==> config.mk <==
export PLATFORM = asap7
export DESIGN_NAME = id_hazard_ctrl
export DESIGN_NICKNAME = d
export VERILOG_FILES = /design/src/rtl/id_hazard_ctrl_pkg.sv /design/src/rtl/id_hazard_ctrl_hazard_match.sv /design/src/rtl/id_hazard_ctrl.sv
export SDC_FILE = /design/constraint.sdc
export NUM_CORES = 1
export LEC_CHECK = 0
export BUFFER_PORTS_ARGS = -buffer_cell BUFx4_ASAP7_75t_R
export CELL_PAD_IN_SITES_DETAIL_PLACEMENT = 0
export CELL_PAD_IN_SITES_GLOBAL_PLACEMENT = 1
export CORE_MARGIN = 1
export CORE_UTILIZATION = 43
export CORNER = TC
export CTS_CLUSTER_SIZE = 10
export DETAILED_ROUTE_END_ITERATION = 16
export HOLD_SLACK_MARGIN = 3.0
export PLACE_DENSITY_LB_ADDON = 0.12
export RECOVER_POWER = 100
export SYNTH_ARGS = -nofsm -noshare
export SYNTH_HDL_FRONTEND = slang
export SYNTH_SLANG_ARGS = --single-unit
==> constraint.sdc <==
# times in ps, capacitances in fF
create_clock -name clk -period 360 [get_ports clk]
set_clock_uncertainty 20 [all_clocks]
set_input_delay 18 -clock clk [delete_from_list [all_inputs] [get_ports clk]]
set_output_delay 18 -clock clk [all_outputs]
set_load 5 [all_outputs]
==> src/rtl/id_hazard_ctrl_pkg.sv <==
// Shared pipeline types for the ID-stage hazard controller: register address
// width, stall-count encoding, FSM states and the shadow-stage record.
package id_hazard_ctrl_pkg;

   localparam int REG_ADDR_W = 5;

   typedef logic [REG_ADDR_W-1:0] reg_addr_t;

   typedef logic [1:0] stall_n_t;
   localparam stall_n_t STALL_NONE = 2'd0;
   localparam stall_n_t STALL_ONE  = 2'd1;
   localparam stall_n_t STALL_TWO  = 2'd2;

   typedef enum logic {
      RUN   = 1'b0,
      STALL = 1'b1
   } state_e;

   typedef struct packed {
      logic      mem_read;
      logic      reg_write;
      reg_addr_t write_reg_addr;
   } shadow_t;

   localparam shadow_t SHADOW_CLEAR = '0;

endpackage

==> src/rtl/id_hazard_ctrl_hazard_match.sv <==
// Combinational check of one shadow pipeline stage against the ID sources.
module hazard_match
   import id_hazard_ctrl_pkg::*;
(
   input  shadow_t                 stage,
   input  logic [REG_ADDR_W-1:0]   rs,
   input  logic [REG_ADDR_W-1:0]   rt,
   input  logic                    uses_rt,
   output logic                    match
);

   logic dest_live;

   // $0 is hardwired zero, so writes to it never create a dependence.
   assign dest_live = stage.reg_write && (stage.write_reg_addr != '0);

   assign match = dest_live &&
                  ((stage.write_reg_addr == rs) ||
                   (uses_rt && (stage.write_reg_addr == rt)));

endmodule

==> src/rtl/id_hazard_ctrl.sv <==
// ID-stage hazard controller: load-use and branch-in-ID stalls, taken-branch
// squash of IF/ID, and a saturating stall performance counter.
module id_hazard_ctrl
   import id_hazard_ctrl_pkg::*;
#(
   parameter int CNT_W = 16
) (
   input  logic                  clk,
   input  logic                  reset,
   input  logic [REG_ADDR_W-1:0] if_id_instr_rs,
   input  logic [REG_ADDR_W-1:0] if_id_instr_rt,
   input  logic                  id_uses_rt,
   input  logic                  id_branch,
   input  logic                  id_branch_taken,
   input  logic                  id_mem_read,
   input  logic                  id_reg_write,
   input  logic [REG_ADDR_W-1:0] id_write_reg_addr,
   output logic                  pc_write,
   output logic                  if_id_write,
   output logic                  id_ex_bubble,
   output logic                  if_id_flush,
   output logic [CNT_W-1:0]      stall_count
);

   function automatic logic [CNT_W-1:0] sat_inc(input logic [CNT_W-1:0] v);
      return (&v) ? v : v + CNT_W'(1);
   endfunction

   state_e   state, state_nxt;
   stall_n_t remaining, remaining_nxt;
   stall_n_t n_req;
   shadow_t  idex_shd_p1, exmem_shd_p2;
   logic     idex_match, exmem_match;

   hazard_match u_idex_match (
      .stage   (idex_shd_p1),
      .rs      (if_id_instr_rs),
      .rt      (if_id_instr_rt),
      .uses_rt (id_uses_rt),
      .match   (idex_match)
   );

   hazard_match u_exmem_match (
      .stage   (exmem_shd_p2),
      .rs      (if_id_instr_rs),
      .rt      (if_id_instr_rt),
      .uses_rt (id_uses_rt),
      .match   (exmem_match)
   );

   // Later assignments only ever raise n, so the result is the maximum rule.
   always_comb begin
      n_req = STALL_NONE;
      if (idex_match && idex_shd_p1.mem_read) n_req = STALL_ONE;
      if (id_branch) begin
         if (exmem_match && exmem_shd_p2.mem_read) n_req = STALL_ONE;
         if (idex_match) n_req = idex_shd_p1.mem_read ? STALL_TWO : STALL_ONE;
      end
   end

   always_comb begin
      state_nxt     = state;
      remaining_nxt = remaining;
      pc_write      = 1'b1;
      if_id_write   = 1'b1;
      id_ex_bubble  = 1'b0;
      if_id_flush   = 1'b0;
      case (state)
         RUN: begin
            if (n_req != STALL_NONE) begin
               pc_write     = 1'b0;
               if_id_write  = 1'b0;
               id_ex_bubble = 1'b1;
               if (n_req == STALL_TWO) begin
                  state_nxt     = STALL;
                  remaining_nxt = n_req - STALL_ONE;
               end else begin
                  remaining_nxt = STALL_NONE;
               end
            end else begin
               if_id_flush = id_branch && id_branch_taken;
            end
         end
         STALL: begin
            pc_write     = 1'b0;
            if_id_write  = 1'b0;
            id_ex_bubble = 1'b1;
            if (remaining <= STALL_ONE) begin
               state_nxt     = RUN;
               remaining_nxt = STALL_NONE;
            end else begin
               remaining_nxt = remaining - STALL_ONE;
            end
         end
         default: begin
            state_nxt     = RUN;
            remaining_nxt = STALL_NONE;
         end
      endcase
   end

   // Shadow stages advance every cycle; a bubble enters ID/EX as all-zero control.
   always_ff @(posedge clk) begin
      if (reset) begin
         state        <= RUN;
         remaining    <= STALL_NONE;
         idex_shd_p1  <= SHADOW_CLEAR;
         exmem_shd_p2 <= SHADOW_CLEAR;
         stall_count  <= '0;
      end else begin
         state        <= state_nxt;
         remaining    <= remaining_nxt;
         exmem_shd_p2 <= idex_shd_p1;
         if (id_ex_bubble) begin
            idex_shd_p1 <= SHADOW_CLEAR;
            stall_count <= sat_inc(stall_count);
         end else begin
            idex_shd_p1 <= '{mem_read:       id_mem_read,
                             reg_write:      id_reg_write,
                             write_reg_addr: id_write_reg_addr};
         end
      end
   end

endmodule

==> results of run 1 <==
state kept, by name, indices dropped and copies added (netlist names):
register,count
remaining,2
stall_count,16
idex_shd_p1,7
exmem_shd_p2,7
state,1
worst max-delay path: stages (launching register included):
cell and delay, ps:
DFFHQNx1 72, AND5x1 49, NOR2x1 15, AND2x2 24, AO21x1 25, AOI21x1 19, BUFx3 23, AND3x1 27
BUFx6f 21
cell families after synthesis:
kind of cell    Yosys count
simple gates             74
compound gates           40
flops                    33
buf+inv                  32
xor+xnor                 19
layout make-up:
cell class | instances | area, sq um
Sequential cell | 33 | 9.623
Fill cell | 321 | 23.56
Tap cell | 56 | 1.633
Multi-Input combinational cell | 133 | 14.64
Inverter | 23 | 1.050
Timing Repair Buffer | 80 | 7.698
Clock buffer | 8 | 0.5832
worst min-delay path by stage:
stage | start | to | cells after the start
CTS | reset | stall_count[12]$_SDFFE_PP0P_ | 5
global route | reset | stall_count[12]$_SDFFE_PP0P_ | 5
global placement | id_reg_write | idex_shd_p1[5]$_SDFF_PP0_ | 2
finish | reset | stall_count[12]$_SDFFE_PP0P_ | 5
floorplan | id_write_reg_addr[0] | idex_shd_p1[0]$_SDFF_PP0_ | 1
detailed placement | id_mem_read | idex_shd_p1[6]$_SDFF_PP0_ | 2
layer usage:
metal  wire length (microns)  up-vias
M4                        48       28
M2                       209     1082
M6                         0        0
M1                         -      821
M5                        18        0
M7                         0        -
M3                       275      107
power by group:
group | switching (mW) | internal, mW
Sequential | 0.00262 | 0.109
Clock | 0.0344 | 0.0222
Combinational | 0.0114 | 0.0207
through the flow:
stage	utilization	instance area (sq um)
finish	0.5992	35.23
global route	0.5992	35.23
CTS	0.5885	34.60
detailed placement	0.5340	31.39
global placement	0.5340	31.39
floorplan	-	26.19
layout by cell type (no fill, tap or decap), drive strengths merged:
cell type	netlist	layout
DFFHQN	33	33
XOR2	19	19
NOR2	17	17
AOI211	5	5
AO22	1	1
OR5	2	2
BUF	9	88
AOI21	6	6
AND5	3	3
INV	23	23
OR2	4	4
OA211	3	3
AND2	6	6
OR3	8	8
AND4	4	4
OR4	3	3
NAND2	5	5
OAI21	3	3
AND3	22	22
AO21	11	11
OA21	9	9
AOI221	1	1
OA31	1	1
what timing repair did:
action                                 CTS  global route
setup endpoints to repair                4            15
pin swaps                                7             6
setup buffers                            8             4
resized for setup                        2            10
hold buffers                            25             0
endpoints found under the hold margin   22             0
==> out/qor.txt, run 1 <==
vias in the first global route = 2070
nets = 298
dpl ws = 22.42 ps
final cell count without fillers = 333
minimum clock period = 364.0 ps
busiest layer in global routing = M2
Synth async-reset ratio = 0
clock latency on the worst-skew pair = 51 ps
first-pass iteration count of the detailed router = 3
GR Util M2 = 0.1570
Post-Syn Area = 26.19 sq um
final worst-path cycle share = 1.011
largest net degree at the start of global routing = 21
FP Rows = 28
mean area per synthesized cell = 0.1323 sq um
share of cells above drive strength 1 = 0.4621
worst min path class = in -> reg
die area = 96.10 sq um
Fmax = 2.747 GHz
Least-Margin Pin Slew = 138.9 ps
sequential fraction of the synthesis area = 0.3675
routed len/inst = 1.658 microns
via count = 2038
Synth Instances = 198
R2R Setup Slk = 10 ps
Initial Utilization = 0.4454
CTS Sinks = 33
largest family of logic cells by synthesized area = simple AND/OR/NAND/NOR gates
GR Util M3 = 0.1552
final-report hold violation count = 0
Chip Height = 9.803 microns
CTS tree = done
Antenna Violating Nets Remaining = 0
Max VDD drop = 1.221 mV
library cells used by synthesis = 28
Setup WS post-layout = -3.987 ps
WS Path Type = reg -> out
crit path to = if_id_flush
GRT M4 Usage = 0.02974
Inst Count DP = 289
violations in the final reports = setup timing
syn nets = 220
antenna diode count = 0
worst reg2reg path startpoint = idex_shd_p1[0]$_SDFF_PP0_
RSZ-0062 raised after global routing = yes
Crit path arrival time = 326 ps
Hold WS = 9.225 ps
Worst setup SP type = flip-flop
# DRC = 0
total power = 0.2008 mW
core area = 58.79 sq um
Worst R2R Path Depth = 9
max-slew violation count = 0
Synth area leaders = DFFHQNx1 37%, XOR2x2 8.6%, AND3x1 7.3%, NOR2x1 5.7%, INVx1 3.7%
r2r endpoint = stall_count[8]$_SDFFE_PP0P_
Synth area leader = DFFHQNx1
CP Max Fanout = 4
GRT Overall Usage = 0.07514
Compound-Gate Fraction of Synth Area = 0.1810
drt total wl = 552 microns
Overflow after GRT = 0
Longest Clk Path Bufs = 2
gp weighted congestion = 0.5260
Synth top cells by count = 33 x DFFHQNx1, 22 x AND3x1, 22 x INVx1
Yosys reg bits = 33
Setup crit start = idex_shd_p1[2]$_SDFF_PP0_
Die Wd = 9.803 microns
H-tree depth = 2
Iter 0 DRT Violations = 38
Port Buf Inserts = 41
IO Pins = 42
synth warn = 1
Root Driver = BUFx2
endpoint class of the critical path = primary output
Adder-Cell Fraction of Synth Area = 0
status = finished, violations left
Num CTS Buffers = 5
Worst Path Required = 322 ps
hpwl dp = 403.3 microns
Setup TNS = -3.987 ps
Clock Pin Slew Worst Setup and Hold Paths = 31 ps
first-pass GRT wire length = 927 microns
Slew HR = 0.5659
top-area cell type share of the netlist area = 0.3675
Final Setup Violations = 1
Max Cap Viol = 0
area delta synth->final = 34.52%
Main synth FF type = DFFHQNx1
pwr dens = 5701 nW/um^2
P_leak = 34.89 nW
most frequent cell after synthesis = DFFHQNx1
xor/xnor share of the synthesized area = 0.1192
vias per cell = 6.120
simple-gate share of the synthesized area = 0.2567
Note: power is estimated with default switching activity, not from simulation.
==> inputs of run 2 (changes only) <==
--- a/config.mk
+++ b/config.mk
@@ -19,3 +19,4 @@
 export SYNTH_ARGS = -nofsm -noshare
 export SYNTH_HDL_FRONTEND = slang
 export SYNTH_SLANG_ARGS = --single-unit
+export TNS_END_PERCENT = 50
==> run 2 against run 1 <==
Compared with the run above:
- routed wire length is 0.18% lower
- utilization is essentially flat
- global-route usage down 0.096 points
- via count grew 0.83%
- highest routed layer unchanged
- the flow still finishes with violations (setup timing)
- hold slack is essentially flat
- final area barely moved
- largest cell class unchanged
- critical endpoint unchanged
- critical path depth is the same
==> out/qor.txt, run 2 (synthesis results as in run 1) <==
status = finished, violations left (unchanged)
violations in the final reports = setup timing (unchanged)
Root Driver = BUFx2 (unchanged)
Clock Pin Slew Worst Setup and Hold Paths = 30 ps (was 31 ps)
Num CTS Buffers = 5 (unchanged)
CTS Sinks = 33 (unchanged)
via count = 2055 (was 2038)
max-slew violation count = 0 (unchanged)
# DRC = 0 (unchanged)
Slew HR = 0.5547 (was 0.5659)
most frequent cells in the layout = 38 x BUFx4, 35 x BUFx2, 33 x DFFHQNx1 (was 37 x BUFx4, 35 x BUFx2, 33 x DFFHQNx1)
vias in the first global route = 2053 (was 2070)
Max Cap Viol = 0 (unchanged)
FP Rows = 28 (unchanged)
RSZ-0062 raised after global routing = yes (unchanged)
core area = 58.79 sq um (unchanged)
sequential share of power = 0.558 (about the same)
M4 WL post-DR = 46 microns (was 48 microns)
Port Buf Inserts = 41 (unchanged)
die area = 96.10 sq um (unchanged)
Internal Power = 0.1523 mW (about the same)
Worst Path Required = 322 ps (about the same)
Overflow after GRT = 0 (unchanged)
WS Path Type = reg -> out (unchanged)
final-report hold violation count = 0 (unchanged)
Inst Count DP = 289 (unchanged)
Final Setup Violations = 2 (was 1)
drt total wl = 551 microns (was 552 microns)
vias per cell = 6.116 (was 6.120)
P_leak = 34.73 nW (was 34.89 nW)
GRT Overall Usage = 0.07418 (was 0.07514)
Die Wd = 9.803 microns (unchanged)
IO Pins = 42 (unchanged)
routed len/inst = 1.640 microns (was 1.658 microns)
CTS tree = done (unchanged)
worst min path class = in -> reg (unchanged)
DR WL M3 = 273 microns (was 275 microns)
commonest non-fill, non-tap cell in the layout = BUFx4 (unchanged)
Fmax = 2.708 GHz (was 2.747 GHz)
Largest Register = stall_count (unchanged)
share of total power in combinational logic = 0.160 (about the same)
Setup TNS = -17.53 ps (was -3.987 ps)
nets = 301 (was 298)
footprint of the multi-input gates = 14.64 sq um (unchanged)
minimum clock period = 369.2 ps (was 364.0 ps)
routed length on M2 = 214 microns (was 209 microns)
P_sw = 0.04864 mW (was 0.04844 mW)
first-pass GRT wire length = 917 microns (was 927 microns)
Crit path arrival time = 331 ps (was 326 ps)
Layout fillers = 326 (was 321)
CP Max Fanout = 4 (unchanged)
Least-Margin Pin Slew = 142.5 ps (was 138.9 ps)
endpoint class of the critical path = primary output (unchanged)
Worst setup SP type = flip-flop (unchanged)
Placed Instance Area = 31.39 sq um (unchanged)
final worst-path cycle share = 1.026 (was 1.011)
Clock Power Share = 0.283 (was 0.282)
max FFs per register = 16 (unchanged)
gp weighted congestion = 0.5260 (unchanged)
antenna diode count = 0 (unchanged)
Layout Utilization = 0.5995 (was 0.5992)
sequential cell area = 9.623 sq um (unchanged)
largest registers = stall_count (16), exmem_shd_p2 (7), idex_shd_p1 (7) (unchanged)
area delta synth->final = 34.58% (was 34.52%)
switching share of total power = 0.2420 (was 0.2412)
clock latency on the worst-skew pair = 51 ps (about the same)
Max VDD drop = 1.253 mV (was 1.221 mV)
hpwl dp = 403.3 microns (unchanged)
Iter 0 DRT Violations = 49 (was 38)
Setup WS post-layout = -9.246 ps (was -3.987 ps)
H-tree depth = 2 (unchanged)
Longest Clk Path Bufs = 2 (unchanged)
Chip Height = 9.803 microns (unchanged)
share of cells above drive strength 1 = 0.4679 (was 0.4621)
pwr dens = 5704 nW/um^2 (was 5701 nW/um^2)
Antenna Violating Nets Remaining = 0 (unchanged)
post-route cell area = 35.24 sq um (was 35.23 sq um)
final cell count without fillers = 336 (was 333)
first-pass iteration count of the detailed router = 3 (unchanged)
Initial Utilization = 0.4454 (unchanged)
largest net degree at the start of global routing = 21 (unchanged)
==> run 2: changes by cell type in the layout (fill, tap and decap cells not counted) <==
cell,delta
BUFx3,+4
BUFx4f,-3
BUFx6f,+3
BUFx12f,-2
BUFx4,+1
==> run 2: what timing repair did <==
action | in CTS | in global routing
pin swaps | 7 | 2
setup endpoints to repair | 4 | 4
setup buffers | 5 | 9
gates resized for setup | 4 | 3
hold buffers | 25 | 0
endpoints found under the hold margin | 22 | 0
==> run 2: power by group through the flow <==
stage | Clock, mW | Combinational (mW) | Sequential, mW
after global routing | 0.0609 | 0.0334 | 0.112
final | 0.0569 | 0.0321 | 0.112
after CTS | 0.0577 | 0.0310 | 0.112
after floorplan | 0 | 0.0163 | 0.117
after global placement | 0 | 0.0253 | 0.117
after detailed placement | 0 | 0.0256 | 0.117
==> run 2: layout make-up <==
cell class	instances	area share
clock buffer	8	0.01655
sequential	33	0.2731
multi-input combinational	133	0.4154
timing repair buffer	83	0.2189
tap	56	0.04634
inverter	23	0.02979
==> run 2: per-stage QoR <==
stage / power (mW) / hold slack [ps] / worst slack [ps]
4_1_cts: 0.2009 / 7.365 / -20.24
3_5_place_dp: 0.1424 / 25.86 / 22.42
2_1_floorplan: 0.1329 / 0.5719 / 17.30
5_1_grt: 0.2066 / 8.145 / -19.24
3_3_place_gp: 0.1420 / 25.73 / 28.27
6_report: 0.2010 / 9.270 / -9.246
==> run 2: final timing paths <==
| path | from | endpoint | slack [ps] | depth (start not counted) |
|---|---|---|---|---|
| worst max register to register | idex_shd_p1[1]$_SDFF_PP0_ | stall_count[15]$_SDFFE_PP0P_ | 6 | 10 |
| worst min-delay path | reset | stall_count[12]$_SDFFE_PP0P_ | 9 | 5 |
| worst max-delay path | idex_shd_p1[2]$_SDFF_PP0_ | if_id_flush | -9 | 8 |
| worst min register to register | idex_shd_p1[6]$_SDFF_PP0_ | exmem_shd_p2[6]$_SDFF_PP0_ | 36 | 1 |
==> run 2: worst max-delay path, stage by stage, from the launching register on <==
cell      delay, ps
DFFHQNx1         71
XOR2x1           32
AND5x1           27
AO21x2           28
AO22x2           29
AOI21x1          20
BUFx3            24
AND3x1           27
BUFx6f           21
==> run 2: per-layer routing <==
metal  track usage  vias to the layer above  part of all wire
M7               0                        -                 0
M6               0                        0                 0
M5         0.02227                        0             0.031
M4         0.02974                       28             0.083
M3          0.1533                      103              0.50
M2          0.1543                     1097              0.39
M1               -                      827                 -
==> inputs of run 3 (changes only) <==
--- a/config.mk
+++ b/config.mk
@@ -8,7 +8,7 @@
 export BUFFER_PORTS_ARGS = -buffer_cell BUFx4_ASAP7_75t_R
 export CELL_PAD_IN_SITES_DETAIL_PLACEMENT = 0
 export CELL_PAD_IN_SITES_GLOBAL_PLACEMENT = 1
-export CORE_MARGIN = 1
+export CORE_MARGIN = 2.5
 export CORE_UTILIZATION = 43
 export CORNER = TC
 export CTS_CLUSTER_SIZE = 10
==> run 3 against run 2 <==
Compared with the run above:
- the flow still finishes with violations (setup timing)
- sequential power barely moved
- sequential share of layout area shrank 0.44 points
- fmax is 0.22% lower
- die area up 71%
- cell count decreased by 0.30%
- hold slack got worse by 4.1 ps
- sequential cell count unchanged
- utilization is 1.4 points higher
- clock power is 35% higher
- largest power group unchanged
- highest routed layer unchanged
==> out/qor.txt, run 3 (synthesis results as in run 1) <==
Least-Margin Pin Slew = 142.8 ps (was 142.5 ps)
largest net degree at the start of global routing = 21 (unchanged)
Final Setup Violations = 1 (was 2)
Setup WS post-layout = -10.06 ps (was -9.246 ps)
Layout fillers = 307 (was 326)
Setup crit start = idex_shd_p1[2]$_SDFF_PP0_ (unchanged)
Max VDD drop = 1.545 mV (was 1.253 mV)
Overflow after GRT = 0 (unchanged)
most frequent cells in the layout = 37 x BUFx4, 34 x BUFx2, 33 x DFFHQNx1 (was 38 x BUFx4, 35 x BUFx2, 33 x DFFHQNx1)
die area = 163.9 sq um (was 96.10 sq um)
via count = 2027 (was 2055)
pwr dens = 6182 nW/um^2 (was 5704 nW/um^2)
routed length on M2 = 225 microns (was 214 microns)
hpwl dp = 450.9 microns (was 403.3 microns)
Antenna Violating Nets Remaining = 0 (unchanged)
largest registers = stall_count (16), exmem_shd_p2 (7), idex_shd_p1 (7) (unchanged)
dpl ws = 21.10 ps (was 22.42 ps)
vias in the first global route = 2019 (was 2053)
Fmax = 2.702 GHz (was 2.708 GHz)
Worst Path Required = 322 ps (about the same)
GRT M4 Usage = 0.03073 (was 0.02974)
routed len/inst = 1.821 microns (was 1.640 microns)
Placed Instance Area = 31.39 sq um (unchanged)
core area = 58.38 sq um (was 58.79 sq um)
max-slew violation count = 0 (unchanged)
GR Util M2 = 0.08933 (was 0.1543)
Slew HR = 0.5538 (was 0.5547)
final worst-path cycle share = 1.028 (was 1.026)
Initial Utilization = 0.4486 (was 0.4454)
Worst setup SP type = flip-flop (unchanged)
area delta synth->final = 36.80% (was 34.58%)
status = finished, violations left (unchanged)
r2r endpoint = stall_count[15]$_SDFFE_PP0P_ (unchanged)
Inst Count DP = 289 (unchanged)
Port Buf Inserts = 41 (unchanged)
Hold Crit Depth = 5 (unchanged)
Clock Pin Slew Worst Setup and Hold Paths = 35 ps (was 30 ps)
Num CTS Buffers = 5 (unchanged)
CP Max Fanout = 4 (unchanged)
GRT Overall Usage = 0.04603 (was 0.07418)
endpoint class of the critical path = primary output (unchanged)
Chip Height = 12.80 microns (was 9.803 microns)
Worst R2R Path Depth = 10 (unchanged)
nets = 300 (was 301)
Die Wd = 12.80 microns (was 9.803 microns)
busiest layer in global routing = M2 (unchanged)
FP Rows = 28 (unchanged)
R2R Setup Slk = 7 ps (was 6 ps)
first-pass iteration count of the detailed router = 4 (was 3)
clock latency on the worst-skew pair = 53 ps (was 51 ps)
CTS tree = done (unchanged)
Layout Utilization = 0.6136 (was 0.5995)
vias per cell = 6.051 (was 6.116)
minimum clock period = 370.1 ps (was 369.2 ps)
H-tree depth = 2 (unchanged)
first-pass GRT wire length = 971 microns (was 917 microns)
final-report hold violation count = 0 (unchanged)
crit path to = if_id_flush (unchanged)
footprint of the multi-input gates = 14.58 sq um (was 14.64 sq um)
CTS Sinks = 33 (unchanged)
post-route cell area = 35.82 sq um (was 35.24 sq um)
M4 WL post-DR = 70 microns (was 46 microns)
Iter 0 DRT Violations = 36 (was 49)
gp weighted congestion = 0.5475 (was 0.5260)
worst reg2reg path startpoint = idex_shd_p1[3]$_SDFF_PP0_ (was idex_shd_p1[1]$_SDFF_PP0_)
drt total wl = 610 microns (was 551 microns)
Max Cap Viol = 0 (unchanged)
total power = 0.2214 mW (was 0.2010 mW)
share of cells above drive strength 1 = 0.4659 (was 0.4679)
P_leak = 36.42 nW (was 34.73 nW)
WS Path Type = reg -> out (unchanged)
antenna diode count = 0 (unchanged)
Largest Register = stall_count (unchanged)
GR Util M3 = 0.08622 (was 0.1533)
IO Pins = 42 (unchanged)
Crit path arrival time = 332 ps (was 331 ps)
Root Driver = BUFx2 (unchanged)
commonest non-fill, non-tap cell in the layout = BUFx4 (unchanged)
DR WL M3 = 277 microns (was 273 microns)
violations in the final reports = setup timing (unchanged)
# DRC = 0 (unchanged)
final cell count without fillers = 335 (was 336)
RSZ-0062 raised after global routing = yes (unchanged)
Longest Clk Path Bufs = 2 (unchanged)
worst min path class = in -> reg (unchanged)
sequential cell area = 9.623 sq um (unchanged)
max FFs per register = 16 (unchanged)
-- run 3: changes by cell type in the layout (fill, tap and decap cells not counted), sizes merged --
cell  before  now
BUF       91   90
-- run 3: worst min-delay path by stage --
| stage | to | slack (ps) | start |
|---|---|---|---|
| finish | stall_count[12]$_SDFFE_PP0P_ | 5 | reset |
| global route | stall_count[12]$_SDFFE_PP0P_ | 3 | reset |
| CTS | stall_count[12]$_SDFFE_PP0P_ | 5 | reset |
| detailed placement | idex_shd_p1[3]$_SDFF_PP0_ | 26 | id_write_reg_addr[3] |
| global placement | idex_shd_p1[6]$_SDFF_PP0_ | 26 | id_mem_read |
| floorplan | idex_shd_p1[0]$_SDFF_PP0_ | 0.6 | id_write_reg_addr[0] |
-- run 3: routing by layer --
metal / vias to the layer above / part of all wire
M1: 824 / -
M2: 1086 / 0.37
M3: 89 / 0.45
M4: 28 / 0.11
M5: 0 / 0.061
M6: 0 / 0
M7: - / 0
-- run 3: metrics by stage --
stage               setup TNS (ps)  hold slack (ps)
floorplan                        0           0.5719
global placement                 0            25.82
detailed placement               0            25.80
CTS                         -24.60            5.092
global route                -42.53            3.233
finish                      -10.06            5.217
-- run 3: cell type report --
class | instances | share of cell area
Multi-Input combinational cell | 133 | 0.4070
Sequential cell | 33 | 0.2686
Inverter | 23 | 0.02930
Timing Repair Buffer | 82 | 0.2259
Clock buffer | 8 | 0.02361
Tap cell | 56 | 0.04558
-- run 3: timing repair --
| item | 4_1_cts | 5_1_grt |
|---|---|---|
| hold buffers | 25 | 0 |
| pin swaps | 9 | 8 |
| gates resized for setup | 9 | 5 |
| setup buffers | 9 | 4 |
| endpoints found under the hold margin | 22 | 0 |
| endpoints found under the setup margin | 4 | 11 |
-- run 3: critical path: stages (launching register included) --
cell and delay (ps):
DFFHQNx1 71, XOR2x1 32, AND5x1 27, AO21x2 28, AO22x2 30, AOI21x1 20, BUFx3 24, AND3x1 27
BUFx6f 20
-- run 3: report_power, final --
group | switching, mW | internal (mW)
Combinational | 0.0115 | 0.0209
Clock | 0.0370 | 0.0400
Sequential | 0.00256 | 0.109
Total | 0.0511 | 0.170
